**config.mk**
```make
export PLATFORM = asap7
export DESIGN_NAME = clk_ratio_ctrl
export DESIGN_NICKNAME = d
export VERILOG_FILES = /design/src/rtl/clk_ratio_pkg.sv /design/src/rtl/clk_ratio_timer.sv /design/src/rtl/clk_ratio_ctrl.sv
export SDC_FILE = /design/constraint.sdc
export NUM_CORES = 1
export LEC_CHECK = 0
export BUFFER_PORTS_ARGS = -buffer_cell BUFx4_ASAP7_75t_R
export CAP_MARGIN = 20
export CELL_PAD_IN_SITES_DETAIL_PLACEMENT = 1
export CELL_PAD_IN_SITES_GLOBAL_PLACEMENT = 2
export CORE_MARGIN = 1.5
export CORE_UTILIZATION = 40
export CORNER = TC
export CTS_BUF_LIST = BUFx8_ASAP7_75t_R
export DETAILED_ROUTE_END_ITERATION = 12
export MAX_ROUTING_LAYER = M5
export PLACE_DENSITY_LB_ADDON = 0.1
export RECOVER_POWER = 25
export SYNTH_ARGS = -nofsm -noshare
export SYNTH_HDL_FRONTEND = slang
export SYNTH_SLANG_ARGS = --single-unit
```
**constraint.sdc**
```tcl
# times in ps, capacitances in fF
create_clock -name i_ref_clk -period 290 [get_ports i_ref_clk]
set_input_delay 14.5 -clock i_ref_clk [delete_from_list [all_inputs] [get_ports i_ref_clk]]
set_output_delay 14.5 -clock i_ref_clk [all_outputs]
set_load 0.5 [all_outputs]
```
**src/rtl/clk_ratio_pkg.sv**
```systemverilog
// Shared definitions for the clock-ratio controller and its timer.
// Holds the FSM state encoding, the default ratio bus width shared with
// the clock divider, and a small constant helper used for sizing.
package clk_ratio_pkg;

    // Ratio bus width shared with the downstream clock divider.
    localparam int unsigned RATIO_WD_DEF = 8;

    typedef enum logic [1:0] {
        ST_IDLE   = 2'd0,
        ST_DRAIN  = 2'd1,
        ST_LOAD   = 2'd2,
        ST_SETTLE = 2'd3
    } ratio_state_e;

    function automatic int unsigned max_u(input int unsigned a, input int unsigned b);
        return (a > b) ? a : b;
    endfunction

endpackage

```
**src/rtl/clk_ratio_timer.sv**
```systemverilog
// Loadable up-counter with a terminal-count flag.
// Shared by the DRAIN and SETTLE phases of the ratio controller. The
// controller stops incrementing once the terminal count is reached, so the
// counter never wraps.
module clk_ratio_timer #(
    parameter int unsigned TW = 3
) (
    input  logic          i_clk,
    input  logic          i_rst_n,
    input  logic          i_clr,
    input  logic          i_inc,
    input  logic [TW-1:0] i_term,
    output logic          o_tc
);

    logic [TW-1:0] count_q;
    logic [TW-1:0] count_d;

    // Next count: clear has priority over increment.
    always_comb begin
        count_d = count_q;
        if (i_clr) begin
            count_d = '0;
        end else if (i_inc) begin
            count_d = count_q + TW'(1);
        end
    end

    // Counter register, cleared by the asynchronous reset.
    always_ff @(posedge i_clk or negedge i_rst_n) begin
        if (!i_rst_n) begin
            count_q <= '0;
        end else begin
            count_q <= count_d;
        end
    end

    assign o_tc = (count_q == i_term);

endmodule

```
**src/rtl/clk_ratio_ctrl.sv**
```systemverilog
// Clock-ratio change controller, placed directly upstream of the divider.
// Accepts ratio requests over valid/ready, rejects illegal ones with a
// one-cycle o_err pulse, and applies legal changes as
// disable -> drain -> load -> settle -> re-enable, so ratio and enable
// never change in the same cycle.
// Build option: define CLK_RATIO_CLAMP_EN to clamp requests above
// MAX_RATIO instead of rejecting them. Ratio 0 is always rejected.
module clk_ratio_ctrl
    import clk_ratio_pkg::*;
#(
    parameter int unsigned RATIO_WD   = RATIO_WD_DEF,
    parameter int unsigned DEF_RATIO  = 1,
    parameter int unsigned MAX_RATIO  = 128,
    parameter int unsigned DRAIN_CYC  = 4,
    parameter int unsigned SETTLE_CYC = 2
) (
    input  logic                i_ref_clk,
    input  logic                i_rst_n,
    input  logic                i_req_valid,
    input  logic [RATIO_WD-1:0] i_req_ratio,
    output logic                o_req_ready,
    output logic [RATIO_WD-1:0] o_div_ratio,
    output logic                o_clk_en,
    output logic                o_busy,
    output logic                o_err
);

    localparam int unsigned TW = $clog2(max_u(DRAIN_CYC, SETTLE_CYC) + 1);
    localparam logic [TW-1:0]       DRAIN_TERM  = TW'(DRAIN_CYC - 1);
    localparam logic [TW-1:0]       SETTLE_TERM = TW'(SETTLE_CYC - 1);
    localparam logic [RATIO_WD-1:0] MAX_R       = RATIO_WD'(MAX_RATIO);
    localparam logic [RATIO_WD-1:0] DEF_R       = RATIO_WD'(DEF_RATIO);

    ratio_state_e        state_q, state_d;
    logic [RATIO_WD-1:0] ratio_q, ratio_d;
    logic [RATIO_WD-1:0] pend_q, pend_d;
    logic                en_q, en_d;
    logic                err_q, err_d;

    logic                accept;
    logic                req_err;
    logic [RATIO_WD-1:0] eff_ratio;
    logic                tmr_clr;
    logic                tmr_inc;
    logic [TW-1:0]       tmr_term;
    logic                tmr_tc;

    // Request validation: decide the effective ratio and whether it is illegal.
    always_comb begin
        accept = i_req_valid && (state_q == ST_IDLE);
`ifdef CLK_RATIO_CLAMP_EN
        eff_ratio = (i_req_ratio > MAX_R) ? MAX_R : i_req_ratio;
        req_err   = (i_req_ratio == '0);
`else
        eff_ratio = i_req_ratio;
        req_err   = (i_req_ratio == '0) || (i_req_ratio > MAX_R);
`endif
    end

    // Next-state logic for the change sequence and its registered outputs.
    always_comb begin
        state_d  = state_q;
        ratio_d  = ratio_q;
        pend_d   = pend_q;
        en_d     = en_q;
        err_d    = 1'b0;
        tmr_clr  = 1'b0;
        tmr_inc  = 1'b0;
        tmr_term = SETTLE_TERM;
        case (state_q)
            ST_IDLE: begin
                if (accept) begin
                    if (req_err) begin
                        err_d = 1'b1;
                    end else if (eff_ratio != ratio_q) begin
                        pend_d  = eff_ratio;
                        en_d    = 1'b0;
                        tmr_clr = 1'b1;
                        state_d = ST_DRAIN;
                    end
                end
            end
            ST_DRAIN: begin
                tmr_term = DRAIN_TERM;
                if (tmr_tc) begin
                    state_d = ST_LOAD;
                end else begin
                    tmr_inc = 1'b1;
                end
            end
            ST_LOAD: begin
                ratio_d = pend_q;
                tmr_clr = 1'b1;
                state_d = ST_SETTLE;
            end
            ST_SETTLE: begin
                tmr_term = SETTLE_TERM;
                if (tmr_tc) begin
                    en_d    = 1'b1;
                    state_d = ST_IDLE;
                end else begin
                    tmr_inc = 1'b1;
                end
            end
        endcase
    end

    // State and output registers; reset re-enters SETTLE to rerun start-up.
    always_ff @(posedge i_ref_clk or negedge i_rst_n) begin
        if (!i_rst_n) begin
            state_q <= ST_SETTLE;
            ratio_q <= DEF_R;
            pend_q  <= '0;
            en_q    <= 1'b0;
            err_q   <= 1'b0;
        end else begin
            state_q <= state_d;
            ratio_q <= ratio_d;
            pend_q  <= pend_d;
            en_q    <= en_d;
            err_q   <= err_d;
        end
    end

    clk_ratio_timer #(
        .TW (TW)
    ) u_timer (
        .i_clk   (i_ref_clk),
        .i_rst_n (i_rst_n),
        .i_clr   (tmr_clr),
        .i_inc   (tmr_inc),
        .i_term  (tmr_term),
        .o_tc    (tmr_tc)
    );

    assign o_req_ready = (state_q == ST_IDLE);
    assign o_busy      = !o_req_ready;
    assign o_div_ratio = ratio_q;
    assign o_clk_en    = en_q;
    assign o_err       = err_q;

endmodule

```
; ---- Word level (Yosys, flattened, before mapping)
; Index checks and enable logic that the tools add are counted.
[totals]
ff_bits = 23
[classes]
add_sub_neg = 1
eq_ne = 10
n_reduce_logical = 11
n_lt_le_gt_ge = 1
mux = 23
bitwise_logic = 1
[ops]
columns = cell, count
row1 = $mux W1, 12
row2 = $mux W2, 6
row3 = $reduce_and A5 Y1, 2
row4 = $gt A8 B8 Y1 const B, 1
row5 = $logic_not A8 Y1, 1
row6 = $ne A8 B8 Y1, 1
row7 = $pmux W2 S4, 1
row8 = $mux W3, 2
row9 = $ne A2 B2 Y1 const B, 3
row10 = $eq A2 B2 Y1 const B, 2
row11 = $ne A2 B1 Y1 const B, 2
row12 = $pmux W1 S2, 2
row13 = $reduce_and A4 Y1, 1
row14 = $reduce_bool A2 Y1, 2
row15 = $add A3 B1 Y3 const B, 1
row16 = $eq A3 B2 Y1, 1
row17 = $eq A2 B1 Y1 const B, 1
row18 = $logic_not A2 Y1, 1
row19 = $reduce_or A2 Y1, 1
row20 = $logic_and A1 B1 Y1, 1
row21 = $logic_not A1 Y1, 1
row22 = $logic_or A1 B1 Y1, 1
row23 = $not A1 Y1, 1

; ---- Longest topological paths before layout
[logic_depth]
ltp_word = 7
ltp_mapped = 8

; ---- Hierarchy
; From an unflattened synthesis, not the netlist that was laid out.
[hier_totals]
hier_cells = 127
area_unflattened_um2 = 18.181
[by_module_without_submodules]
columns = mod, instances, area_each_um2, cells_per_inst
row1 = clk_ratio_ctrl, 1, 15.396, 107
row2 = clk_ratio_timer, 1, 2.785, 20

; ---- Worst setup path after synthesis
; OpenSTA, ideal clock, no wires.
[synth_timing]
path_type = flip-flop to flip-flop
start = reg ratio_q[0], in the netlist o_div_ratio[0]
end = reg pend_q[0]
slack_ps = 37.6
period_less_slack_ps = 252.4
stages_incl_launch_ff = 7
required_time_ps = 271.2
arrival_ps = 233.6
path_cell_list = DFFASRHQNx1 -> XOR2x2 -> AND4x1 -> AO211x2 -> BUFx12f -> BUFx12f -> OA21x2
[synth_between]
elab_chain_len = 2
[synth_rtl]
columns = item, line_no
row1 = start: declaration, clk_ratio_ctrl.sv:35  ; logic [RATIO_WD-1:0] ratio_q, ratio_d;
row2 = start signal: assignment, clk_ratio_ctrl.sv:118  ; ratio_q <= ratio_d;
row3 = $ne A8 B8 Y1, clk_ratio_ctrl.sv:75  ; end else if (eff_ratio != ratio_q) begin
row4 = $reduce_and A4 Y1 (no line), n/a
row5 = end signal: assignment, clk_ratio_ctrl.sv:119  ; pend_q <= pend_d;
row6 = end: declaration, clk_ratio_ctrl.sv:36  ; logic [RATIO_WD-1:0] pend_q, pend_d;
; Every way passes these cells.
; A chain may end at the register's enable or synchronous reset.

; ---- Final worst setup path
[layout_timing]
start = reg ratio_q[6], in the netlist o_div_ratio[6]
end = reg pend_q[5]
; The elaborated chain is that of the path after synthesis.

==> reports/qor.log <==
INFO  critical_path  worst-setup-path-type=flop to flop
INFO  min_path       min_path_type=input pin to flop
INFO  finish         final-seq-area=8.72um2
INFO  floorplanning  die-area=95.8um2
INFO  critical_path  crit_fanout=17
INFO  clock_tree     cts.sinks=23
INFO  synth          ys_seq_elements=23
INFO  route          detail_route.iter0.violations=29
INFO  sta            setup_tns=0ps
INFO  sta            report.final.slew_viol_count=0
INFO  clock_tree     post-cts-setup-buffer-count=0
INFO  critical_path  data_arrival_time_at_the_worst_slack_endpoint=300ps
INFO  synth          post_synth_xor_area_fraction=8.70%
INFO  synth          postSynth.topFlopCell=DFFASRHQNx1_ASAP7_75t_R
INFO  finish         antenna_cells=0
INFO  placement      detailedPlace.worstSlack=21.4ps
INFO  clock_tree     clock_tree.root_cell=BUFx8_ASAP7_75t_R
INFO  min_path       hold_path_end=pend_q[2]
INFO  power_and_ir_drop total_power_per_unit_cell_area=21,200nW/um2
INFO  finish         fraction_of_layout_instances_using_a_drive_strength_above_1=35.3%
INFO  route          drt_first_pass_iters=2
INFO  clock_tree     htree_levels=1
INFO  critical_path  r2r_slack=19ps
INFO  finish         multi_input_area=8.19um2
INFO  floorplanning  ios=23
INFO  sta            final.setup_skew=1.80ps
INFO  synth          synthAdderAreaFrac=0%
INFO  critical_path  reg2reg_depth=4
INFO  critical_path  setup.worst_path.start_class=flop
INFO  route          via_count=1,254
INFO  floorplanning  initial_core_util=42.1%
INFO  placement      finalWeightedCongestion=0.511
INFO  power_and_ir_drop power_leakage=15.8nW
INFO  grt            global_route_total_usage_across_every_layer=6.55%
INFO  synth          synth.yosys.warnings=1
INFO  route          drtAntennaViolNets=0
INFO  route          vias_per_cell=5.83
INFO  floorplanning  rows=24
INFO  floorplanning  die_height=9.79um
INFO  sta            final.period_utilization=93.5%
INFO  synth          synth_simple_gate_area_share=17.4%
INFO  grt            total_gr_overflow=0
INFO  finish         fill_cells=306
INFO  route          wire_per_inst=1.76um
INFO  placement      detailed_place_hpwl=281um
INFO  sta            timing_worst_slew_pin_value=91.4ps
INFO  clock_tree     clockBufferDepth=2
INFO  placement      io_buffers=22
INFO  job            max-cap-violations=0
INFO  route          route.detailed.drc=0
INFO  sta            layout_setup_ws=18.7ps
INFO  power_and_ir_drop max-vdd-ir-drop=3340uV
INFO  grt            grt_pass1_vias=1,224
INFO  finish         design.final.nets=179
INFO  min_path       hp-start=i_req_ratio[2]
INFO  clock_tree     total_clock_buffers_created_by_cts=3
INFO  synth          synth_compound_gate_area_share=18.4%
INFO  sta            rsz_0062_raised_after_global_routing=false
INFO  synth          async_reset_ff_share=100%
INFO  grt            grt_first_pass_wirelength=611um
INFO  run_status     status=completed
INFO  sta            fin_hold_viols=0
INFO  sta            report.final.setup_viol=0
INFO  sta            clock.fmax=3.69GHz
INFO  clock_tree     worst_skew_pair.late_latency=46ps
INFO  clock_tree     tritoncts=done
INFO  sta            relSlewSlack=71.4%
INFO  synth          seq_area_frac_synth=47.3%
INFO  min_path       worstHoldPathCells=2
INFO  synth          syn-instance-count=118
INFO  synth          post_synth.cell_area_avg=0.156um2
INFO  finish         syn_to_final_growth=26.7%
INFO  clock_tree     cts.clk_slew.worst_paths=17ps
INFO  sta            finalWorstPathRequiredPeriod=271ps
INFO  synth          synthesis.area=18.4um2
INFO  critical_path  worstReg2RegStart=o_div_ratio[6]
INFO  floorplanning  dieWidth=9.79um
INFO  critical_path  critical_path.reg2reg.endpoint=pend_q[5]
INFO  floorplanning  fp.coreArea=43.7um2
INFO  route          drt-total-wl=378um
INFO  synth          dominant_combinational_cell_family_by_area_after_synthesis=compound AO/OA/AOI/OAI gates
INFO  synth          synth_cell_types=23
INFO  critical_path  endpoint_kind_of_the_worst_setup_timing_path=flop
INFO  grt            pin_count_of_the_biggest_net_entering_global_routing=21
INFO  critical_path  worstPathRequired=319ps
[sequential cells by signal, indices dropped and copies added, names as in the netlist]
signal and flops:
state_q 2, o_clk_en 1, o_div_ratio 8, pend_q 8, o_err 1, u_timer.count_q 3
[layer usage]
layer | global-route usage, % | vias up | share of wire, % | wire length [um]
M7 | - | - | 0 | 0
M6 | - | 0 | 0 | 0
M5 | 1.85 | 0 | 3.2 | 12
M4 | 1.25 | 13 | 6.1 | 23
M3 | 9.50 | 56 | 48 | 180
M2 | 11.9 | 722 | 43 | 162
M1 | - | 463 | - | -
[worst max path at each step]
stage                   startpoint         to  cells after the start
floorplan           o_div_ratio[0]  pend_q[0]                      6
global placement    o_div_ratio[6]  pend_q[7]                      4
detailed placement  o_div_ratio[6]  pend_q[5]                      4
CTS                 o_div_ratio[6]  pend_q[5]                      4
global route        o_div_ratio[1]  pend_q[2]                      4
finish              o_div_ratio[6]  pend_q[5]                      4
[logic make-up (layout without fill, tap and decap cells)]
group,count (synthesis),count (layout)
and+or+nand+nor,35,35
AOI/OAI and AO/OA,28,28
DFF,23,23
buffers and inverters,21,48
xor gates and xnor gates,10,10
other,1,23
[synthesized netlist by cell type (all sizes together) (2+ instances only)]
cell type | number | area (um2)
AND4 | 3 | 0.306
BUF | 6 | 0.816
AND3 | 13 | 1.14
XOR2 | 9 | 1.44
NOR2 | 3 | 0.262
DFFASRHQN | 23 | 8.72
OA21 | 10 | 1.02
NAND2 | 10 | 0.933
AO211 | 2 | 0.467
AOI21 | 9 | 1.05
AND2 | 2 | 0.175
INV | 15 | 0.656
OAI21 | 4 | 0.467
OR3 | 2 | 0.175
OR4 | 2 | 0.219
[stage by stage]
stage	instance area [um2]	hold slack (ps)	cells	total power [mW]	util, %
after floorplan	19.4	-12.2	140	0.373	-
after global placement	22.5	27.7	207	0.429	51.4
after detailed placement	22.5	28.0	207	0.433	51.4
after CTS	23.3	0.718	215	0.500	53.4
after global routing	23.3	1.16	215	0.515	53.4
final	23.3	1.06	215	0.495	53.4
[critical path, cell delays in order (launching register included)]
cell                     delay [ps]
DFFASRHQNx1_ASAP7_75t_R          72
XOR2x2_ASAP7_75t_R               40
AND4x1_ASAP7_75t_R               39
AO211x2_ASAP7_75t_R              64
OA21x2_ASAP7_75t_R               36
[what timing repair did]
item                      4_1_cts  5_1_grt
resized for setup               0        0
hold endpoints to repair       23        0
hold buffers                    4        0
[power by group]
| part | switching [mW] | leakage [nW] | internal [mW] | total (mW) |
|---|---|---|---|---|
| registers | 0.0422 | 4.28 | 0.155 | 0.198 |
| logic | 0.100 | 10.7 | 0.131 | 0.231 |
| clock network | 0.0304 | 0.742 | 0.0360 | 0.0664 |
[cell usage in the layout (no fill, tap or decap), drive strengths merged, types with 3 or more instances in the layout]
cell type and count:
AND4 3, XOR2 9, TIEHI 23, BUF 32, NOR2 3, INV 16
AND3 13, NAND2 10, DFFASRHQN 23, OAI21 4, OA21 10, AOI21 9
[cell type report]
cell class / instances / share of cell area (%)
timing repair buffer: 29 / 12.0
clock buffer: 3 / 2.25
multi-input combinational: 73 / 35.1
sequential: 23 / 37.4
clock inverter: 1 / 0.187
inverter: 15 / 2.81
tap: 48 / 6.00
tie: 23 / 4.31
Note: power is estimated with default switching activity, not from simulation.
